### config.mk
export PLATFORM = ihp-sg13g2
export DESIGN_NAME = lcd_sequencer
export DESIGN_NICKNAME = d
export VERILOG_FILES = /design/src/rtl/lcd_pkg.sv /design/src/rtl/lcd_init_rom.sv /design/src/rtl/lcd_sequencer.sv
export SDC_FILE = /design/constraint.sdc
export NUM_CORES = 1
export LEC_CHECK = 0
export ABC_AREA = 0
export BUFFER_PORTS_ARGS = -buffer_cell sg13g2_buf_2
export CORE_MARGIN = 17
export CORE_UTILIZATION = 55
export DETAILED_ROUTE_END_ITERATION = 7
export GPL_TIMING_DRIVEN = 0
export MAX_ROUTING_LAYER = Metal4
export PLACE_DENSITY = 0.78
export SYNTH_ARGS = -nofsm -noshare
export SYNTH_HDL_FRONTEND = slang
export SYNTH_SLANG_ARGS = --single-unit
### constraint.sdc
create_clock -name CLK -period 2.5 [get_ports CLK]
set_clock_uncertainty 0.1 [all_clocks]
set_input_delay 0.25 -clock CLK [delete_from_list [all_inputs] [get_ports CLK]]
set_output_delay 0.25 -clock CLK [all_outputs]
set_load 0.01 [all_outputs]
### src/rtl/lcd_pkg.sv
// Shared timing helpers, state encoding and init-table types for the LCD sequencer.
package lcd_pkg;

    localparam int unsigned DEF_FREQ = 50000000;
    localparam int unsigned INIT_LEN = 12;

    function automatic longint unsigned us_to_cycles(input longint unsigned us,
                                                     input longint unsigned freq);
        return (us * freq) / 64'd1000000;
    endfunction

    // Reference delays at the default clock; per-instance values come from us_to_cycles(.., FREQ).
    localparam logic [20:0] T_1US     = 21'(us_to_cycles(1, DEF_FREQ));
    localparam logic [20:0] T_40US    = 21'(us_to_cycles(40, DEF_FREQ));
    localparam logic [20:0] T_100US   = 21'(us_to_cycles(100, DEF_FREQ));
    localparam logic [20:0] T_4100US  = 21'(us_to_cycles(4100, DEF_FREQ));
    localparam logic [20:0] T_1640US  = 21'(us_to_cycles(1640, DEF_FREQ));
    localparam logic [20:0] T_POWERON = 21'(us_to_cycles(15000, DEF_FREQ));

    typedef enum logic [3:0] {
        PWR_WAIT,
        INIT_ISSUE,
        INIT_WAIT,
        INIT_GAP,
        IDLE,
        HI_ISSUE,
        HI_WAIT,
        GAP,
        LO_ISSUE,
        LO_WAIT,
        DONE_GAP
    } seq_state_t;

    typedef struct packed {
        logic [3:0]  nibble;
        logic [20:0] delay;
    } init_entry_t;

endpackage

### src/rtl/lcd_init_rom.sv
// HD44780 4-bit power-on init table: index -> {nibble, post-nibble delay in cycles}.
module lcd_init_rom import lcd_pkg::*; #(
    parameter int unsigned FREQ = DEF_FREQ
) (
    input  logic [3:0]  idx,
    output init_entry_t entry
);

    localparam logic [20:0] D1    = 21'(us_to_cycles(1, FREQ));
    localparam logic [20:0] D40   = 21'(us_to_cycles(40, FREQ));
    localparam logic [20:0] D100  = 21'(us_to_cycles(100, FREQ));
    localparam logic [20:0] D1640 = 21'(us_to_cycles(1640, FREQ));
    localparam logic [20:0] D4100 = 21'(us_to_cycles(4100, FREQ));

    always_comb begin
        entry = '0;
        case (idx)
            4'd0:    entry = '{4'h3, D4100};
            4'd1:    entry = '{4'h3, D100};
            4'd2:    entry = '{4'h3, D40};
            4'd3:    entry = '{4'h2, D40};
            4'd4:    entry = '{4'h2, D1};
            4'd5:    entry = '{4'h8, D40};
            4'd6:    entry = '{4'h0, D1};
            4'd7:    entry = '{4'hC, D40};
            4'd8:    entry = '{4'h0, D1};
            4'd9:    entry = '{4'h1, D1640};
            4'd10:   entry = '{4'h0, D1};
            4'd11:   entry = '{4'h6, D40};
            default: entry = '0;
        endcase
    end

endmodule

### src/rtl/lcd_sequencer.sv
// Plays the LCD power-on init sequence, then splits accepted bytes into two
// nibble transfers for the downstream transfer stage.
module lcd_sequencer import lcd_pkg::*; #(
    parameter int unsigned FREQ       = 50000000,
    parameter int unsigned POWERON_US = 15000
) (
    input  logic        CLK,
    input  logic        RST,
    input  logic        wr_valid,
    output logic        wr_ready,
    input  logic [7:0]  wr_data,
    input  logic        wr_rs,
    output logic        init_done,
    output logic        sendCommand,
    output logic [3:0]  command,
    output logic        command_rs,
    output logic [20:0] commandDelay,
    input  logic        commandDone
);

    localparam longint unsigned PWR_CYC = us_to_cycles(POWERON_US, FREQ);
    localparam longint unsigned MAX_CYC = us_to_cycles(4100, FREQ);

    if (PWR_CYC >= 64'd2097152 || MAX_CYC >= 64'd2097152) begin : g_range_chk
        $error("lcd_sequencer: FREQ-derived delay does not fit in 21 bits");
    end

    localparam logic [20:0] T_PWR   = 21'(PWR_CYC);
    localparam logic [20:0] T_U1    = 21'(us_to_cycles(1, FREQ));
    localparam logic [20:0] T_U40   = 21'(us_to_cycles(40, FREQ));
    localparam logic [20:0] T_U1640 = 21'(us_to_cycles(1640, FREQ));

    seq_state_t  state;
    logic [20:0] counter;
    logic [3:0]  init_idx;
    init_entry_t rom_entry;
    logic [7:0]  byte_q;
    logic        rs_q;
    logic [20:0] lo_delay;

    lcd_init_rom #(.FREQ(FREQ)) u_rom (
        .idx   (init_idx),
        .entry (rom_entry)
    );

    // Latched byte is pure data: no reset, only captured on the handshake.
    always_ff @(posedge CLK) begin
        if (state == IDLE && wr_valid && wr_ready) begin
            byte_q <= wr_data;
            rs_q   <= wr_rs;
        end
    end

    // Clear and return-home instructions need the long busy delay.
    always_comb begin
        lo_delay = T_U40;
        if (!rs_q && (byte_q == 8'h01 || byte_q == 8'h02 || byte_q == 8'h03))
            lo_delay = T_U1640;
    end

    always_ff @(posedge CLK or posedge RST) begin
        if (RST) begin
            state        <= PWR_WAIT;
            counter      <= '0;
            init_idx     <= '0;
            wr_ready     <= 1'b0;
            init_done    <= 1'b0;
            sendCommand  <= 1'b0;
            command      <= '0;
            command_rs   <= 1'b0;
            commandDelay <= '0;
        end else begin
            sendCommand <= 1'b0;
            case (state)
                PWR_WAIT: begin
                    if (counter + 21'd1 >= T_PWR) begin
                        state        <= INIT_ISSUE;
                        sendCommand  <= 1'b1;
                        command      <= rom_entry.nibble;
                        command_rs   <= 1'b0;
                        commandDelay <= rom_entry.delay;
                    end else begin
                        counter <= counter + 21'd1;
                    end
                end
                INIT_ISSUE: state <= INIT_WAIT;
                INIT_WAIT: begin
                    if (commandDone) begin
                        init_idx <= init_idx + 4'd1;
                        state    <= INIT_GAP;
                    end
                end
                // The transfer stage ignores sendCommand in the cycle after commandDone.
                INIT_GAP: begin
                    if (init_idx == 4'(INIT_LEN)) begin
                        init_done <= 1'b1;
                        wr_ready  <= 1'b1;
                        state     <= IDLE;
                    end else begin
                        state        <= INIT_ISSUE;
                        sendCommand  <= 1'b1;
                        command      <= rom_entry.nibble;
                        command_rs   <= 1'b0;
                        commandDelay <= rom_entry.delay;
                    end
                end
                IDLE: begin
                    if (wr_valid && wr_ready) begin
                        wr_ready     <= 1'b0;
                        state        <= HI_ISSUE;
                        sendCommand  <= 1'b1;
                        command      <= wr_data[7:4];
                        command_rs   <= wr_rs;
                        commandDelay <= T_U1;
                    end
                end
                HI_ISSUE: state <= HI_WAIT;
                HI_WAIT:  if (commandDone) state <= GAP;
                GAP: begin
                    state        <= LO_ISSUE;
                    sendCommand  <= 1'b1;
                    command      <= byte_q[3:0];
                    command_rs   <= rs_q;
                    commandDelay <= lo_delay;
                end
                LO_ISSUE: state <= LO_WAIT;
                LO_WAIT:  if (commandDone) state <= DONE_GAP;
                DONE_GAP: begin
                    wr_ready <= 1'b1;
                    state    <= IDLE;
                end
                default: state <= PWR_WAIT;
            endcase
        end
    end

endmodule

# Word level (Yosys, flattened, before mapping)
# Memory sizes are Yosys's and may differ from the RTL's.
# Index checks and enable logic that the tools add are counted.
[word_totals]
regBits = 67
romBits = 288
in_bits = 13
n_memories = 1
[memory_table]
columns = ["name", "words", "word_bits", "rd", "rd_ports_with_merged_regs", "write_ports", "line_no", "text"]
rows = [
  ["(name not given)", 16, 18, 1, 0, 0, "lcd_init_rom.sv:17", "case (idx)"],
]
[op_classes]
addsub = 2
n_lt_le_gt_ge = 1
n_eq_ne = 21
muxes = 27
n_bitwise = 1
n_reduce_logical = 16
[op_table]
columns = ["cell", "n"]
rows = [
  ["$pmux 21 s4", 1],
  ["$mux 21", 3],
  ["$pmux 4 s11", 1],
  ["$mux 4", 8],
  ["$add 21x1->21 const B", 1],
  ["$ge 21x20->1 const B", 1],
  ["$mux 17", 1],
  ["$eq 4x3->1 const B", 4],
  ["$eq 4x4->1 const B", 4],
  ["$eq 8x2->1 const B", 2],
  ["$pmux 4 s4", 1],
  ["$ne 2x2->1 const B", 6],
  ["$eq 4x2->1 const B", 2],
  ["$eq 8x1->1 const B", 1],
  ["$mux 1", 8],
  ["$pmux 1 s4", 2],
  ["$reduce_and 2->1", 3],
  ["$reduce_and 5->1", 1],
  ["$add 4x1->4 const B", 1],
  ["$eq 4x1->1 const B", 1],
  ["$logic_and 1x1->1", 4],
  ["$logic_not 4->1", 1],
  ["$reduce_and 4->1", 1],
  ["$reduce_bool 4->1", 1],
  ["other kinds (8)", 9],
]

# Longest topological paths before layout
[depth]
depth_word = 6
mapped_depth = 9

# Hierarchy
# A second synthesis with hierarchy kept.
[unflattened]
cells_unflattened = 357
hier_area_um2 = 6471.8
[modules_own_cells]
columns = ["mod", "n_inst", "cells_per_inst", "area_per_inst_um2", "seq_area_each_um2"]
rows = [
  ["lcd_sequencer", 1, 314, 6041.8, 3282.2],
  ["lcd_init_rom", 1, 43, 430.0, 0.0],
]

# Worst setup path after synthesis
# Ideal clock, no wire load.
[synth_timing]
kind = "reg-to-reg"
startpoint = "reg counter[0]"
endpoint = "reg command[0]"
arrival_ns = 1.327
required_time_ns = 2.278
setup_slack_ns = 0.951
path_stages_with_launch = 10
n_path_buf = 3
path_cell_list = "dfrbpq_1 -> nand3_1 -> or4_1 -> buf_4 -> nor3_2 -> o21ai_1 -> nand3_1 -> buf_8 -> buf_8 -> mux2_1"
[synth_via]
elab_chain_len = 4
[synth_rtl]
columns = ["element", "line_no", "text"]
rows = [
  ["start, declared", "lcd_sequencer.sv:34", "logic [20:0] counter;"],
  ["start signal, assigned", "lcd_sequencer.sv:83", "counter <= counter + 21'd1;"],
  ["$add 21x1->21", "lcd_sequencer.sv:76", "if (counter + 21'd1 >= T_PWR) begin"],
  ["$ge 21x20->1", "lcd_sequencer.sv:76", ""],
  ["$ne 2x2->1 (no line)", "--", ""],
  ["$reduce_and 4->1 (no line)", "--", ""],
  ["end signal, assigned", "lcd_sequencer.sv:79", "command <= rom_entry.nibble;"],
  ["end signal, assigned", "lcd_sequencer.sv:102", "command <= rom_entry.nibble;"],
  ["end signal, assigned", "lcd_sequencer.sv:112", "command <= wr_data[7:4];"],
  ["end, declared", "lcd_sequencer.sv:15", "output logic [3:0] command,"],
]
# No other way between the ends.
# A chain may end at the register's enable or synchronous reset.

# Worst setup path in the final report
[layout_timing]
startpoint = "reg state[0]"
endpoint = "reg command[0]"
[layout_via]
elab_chain_len = 3
elab_cells_between_ends = 10
cone_classes = "eq/ne (6); mux (1); reduce/logical (3)"
[layout_rtl]
columns = ["element", "line_no", "text"]
rows = [
  ["start, declared", "lcd_sequencer.sv:33", "seq_state_t state;"],
  ["start signal, assigned", "lcd_sequencer.sv:63", "state <= PWR_WAIT;"],
  ["start signal, assigned", "lcd_sequencer.sv:77", "state <= INIT_ISSUE;"],
  ["start signal, assigned", "lcd_sequencer.sv:86", "INIT_ISSUE: state <= INIT_WAIT;"],
  ["$eq 4x3->1 (tied with other cells)", "lcd_sequencer.sv:74", "case (state)"],
  ["$ne 2x1->1 (no line) (tied with other cells)", "--", ""],
  ["$reduce_and 4->1 (no line)", "--", ""],
]
# Several ways; a longest one is shown, not always the timed one.

==> results.cfg <==
[logic_synthesis]
yosysTopAreaCell = dfrbpq_1
synth.area.top_cells = dfrbpq_1, mux2_1, o21ai_1
synth_warnings = 1
synth_ff_type = dfrbpq_1
ys_ff_latch = 57
netlist_area_sq_um = 5580
yosysTopAreaCellShare_pct = 50.1
ys_seq_area_share_pct = 50.1
synth_cell_types = 33
synth_cells = 327
avgSynthCellArea_sq_um = 17.1

[setup_path]
cp.arrival_ps = 2150
worstSetupStartpointType = flip-flop
max_stage_delay_ps = 310
cp_num_cells = 11
worstRegToRegCells = 11
cp_slowest_cell = nor4_1
worst-setup-path-type = reg2reg
crit_path_end_kind = flip-flop
required_ps = 2610
crit_top_cell = buf_1
path_buf_inv = 5
cp_top_family = buffers and inverters
crit_fanout = 8
r2r_start = state[0]$_DFFE_PP0P_
crit_chain = buf_1 > buf_1 > nor4_1 > nand4_1 > o21ai_1 > o21ai_1 > nand3_1 > buf_8 > buf_8 > buf_1 > mux2_1
crit_start = state[0]$_DFFE_PP0P_

[placed_design]
io_buffers = 34
gp_congestion = 0.590
hpwl_um = 7490
placed_area_sq_um = 6150

[final_layout]
final_layout_size_suffix_gt1_share_pct = 13.6
mostFrequentLayoutCell = dfrbpq_1
stdcell_area_sq_um = 6650
diodes = 0
fill_cells = 497
seqCellArea_sq_um = 2790
fin_nets = 434
postLayoutCoreUtil_pct = 67.4
multiInputGateArea_sq_um = 2400
syn_to_final_growth_pct = 19.2
layout_common_cells = dfrbpq_1, buf_1, buf_2

[power_and_ir_drop]
sw_frac_of_total_pct = 28.3
clock_power_share_pct = 19.2
combPwrFrac_pct = 35.6
p_leak_nw = 238
p_per_area_nw_per_um2 = 594
p_switching_w = 0.00112
p_seq_share_pct = 45.2
ir_drop_v = 0.00490
intPower_w = 0.00283

[floorplan]
taps = 0
io_pins = 42
die_y_um = 135
dieArea_sq_um = 18100
rows = 26
die_w_um = 135
core-area_sq_um = 9860
start_util_pct = 56.6

[clock_tree]
cts_tree = done
cts.sinks = 57
cts_setup_buffers = 0
clockBufferDepth = 2
clk_pin_slew_ps = 30
root_buffer = buf_4
clkLatencyLatePin_ps = 330
numCtsBuffers = 17
cts_max_level = 4

[detailed_routing]
drc = 0
wl_per_cell_um = 23.2
dr.pass1.iters = 4
metal3_length_um = 4480
drt-initial-drc-count = 177
vias_per_cell = 5.87
routed_wl_um = 9860
wl_metal2_um = 5100
via_count = 2499
ant_nets = 0
route.metal4.wl_um = 288

[global_route]
grt_use_total_pct = 11.2
antenna_found_initial = 0
grt_pass1_vias = 2673
grt_max_degree = 17
grt_pass1_wl_um = 16500
overflow = 0

[timing]
slew_headroom_pct = 87.2
drv_slew = 0
fmax_mhz = 488
setup_violations = 0
hold_viol = 0
period_needed_ps = 2050
rsz0062_at_grt = false
worst_slew_pin_slew_ps = 321
fin_crit_sh_pct = 82.0
finalSetupTns_ps = 0
drv_fanout = 1

[hold_path]
min_from = wr_data[6]
min_path_type = in2reg
min_path_cells = 2

[job]
drv_cap = 0

[status]
status = finished, violations left
violations = max-fanout violations
==> power groups by stage <==
stage / Sequential, W / Combinational [W] / Clock [W]
after floorplan: 0.00179 / 0.000979 / 0
after global routing: 0.00181 / 0.00156 / 0.000820
after detailed placement: 0.00180 / 0.00139 / 0
after CTS: 0.00179 / 0.00141 / 0.000771
final: 0.00178 / 0.00141 / 0.000758
after global placement: 0.00179 / 0.00130 / 0
==> worst reg2reg max path, stage by stage, from the launching register on <==
cell and delay, ps:
dfrbpq_1 160, buf_1 70, buf_1 150, nor4_1 310
nand4_1 170, o21ai_1 130, o21ai_1 160, nand3_1 110
buf_8 110, buf_8 80, buf_1 180, mux2_1 210
==> final timing paths <==
check                      slack [ps]                      to
min                                30     byte_q[6]$_DFFE_PP_
max in group asynchronous        1570  counter[6]$_DFFE_PP0P_
min reg2reg                       180  counter[2]$_DFFE_PP0P_
max reg2reg                       450  command[0]$_DFFE_PP0P_
max                               450  command[0]$_DFFE_PP0P_
min in group asynchronous         220  command[2]$_DFFE_PP0P_
==> state kept, by name (all words and copies together) (netlist names) <==
signal and flops:
init_idx 4, counter 21, command_rs 1, commandDelay 11, command 4, byte_q 8
wr_ready 1, rs_q 1, init_done 1, sendCommand 1, state 4
==> cells in the mapped netlist, types with 2 or more instances <==
cell type / number
a21oi_1: 13
nand3_1: 11
nand4_1: 6
a221oi_1: 3
a21o_1: 6
nor3_1: 15
and2_1: 7
xnor2_1: 15
buf_1: 24
nor2b_1: 3
a22oi_1: 4
inv_1: 21
nand2b_1: 8
nor2_1: 20
nand2_1: 21
nor4_1: 10
buf_4: 2
dfrbpq_1: 57
o21ai_1: 30
buf_8: 2
or2_1: 3
mux2_1: 27
xor2_1: 9
==> routing by layer <==
metal,up-vias,GRT usage (%),part of all wire (%)
Metal5,-,-,0
Metal4,0,0.156,2.9
Metal3,53,13.0,45
Metal2,1110,19.8,52
Metal1,1336,-,-
==> cell type report <==
cell class                 instances  share of cell area, %
buffer                            29                   3.90
clock buffer                      17                   5.90
clock inverter                     7                  0.573
inverter                          21                   1.72
multi-input combinational        218                   36.0
sequential                        57                   42.0
tie                               16                   1.75
timing repair buffer              61                   8.13
==> repair_timing <==
action	4_1_cts	5_1_grt
hold buffers	0	4
hold endpoints to repair	0	4
gates resized for setup	0	0
==> logic make-up after synthesis <==
kind of cell	synth area share, %
compound gates	9.92
xor+xnor	6.25
buf+inv	6.70
flops	50.1
mux	8.79
other cells	0.260
simple gates	18.0
==> per-stage QoR <==
step                hold WS [ps]  power, W  setup WS, ps  instances
floorplan                    156   0.00277           951        341
global placement             170   0.00309           728        375
detailed placement           169   0.00319           470        398
CTS                         1.28   0.00396           443        422
global route                7.22   0.00419           295        426
finish                      29.0   0.00395           451        426
No activity file was read; power rests on OpenSTA's default activity.
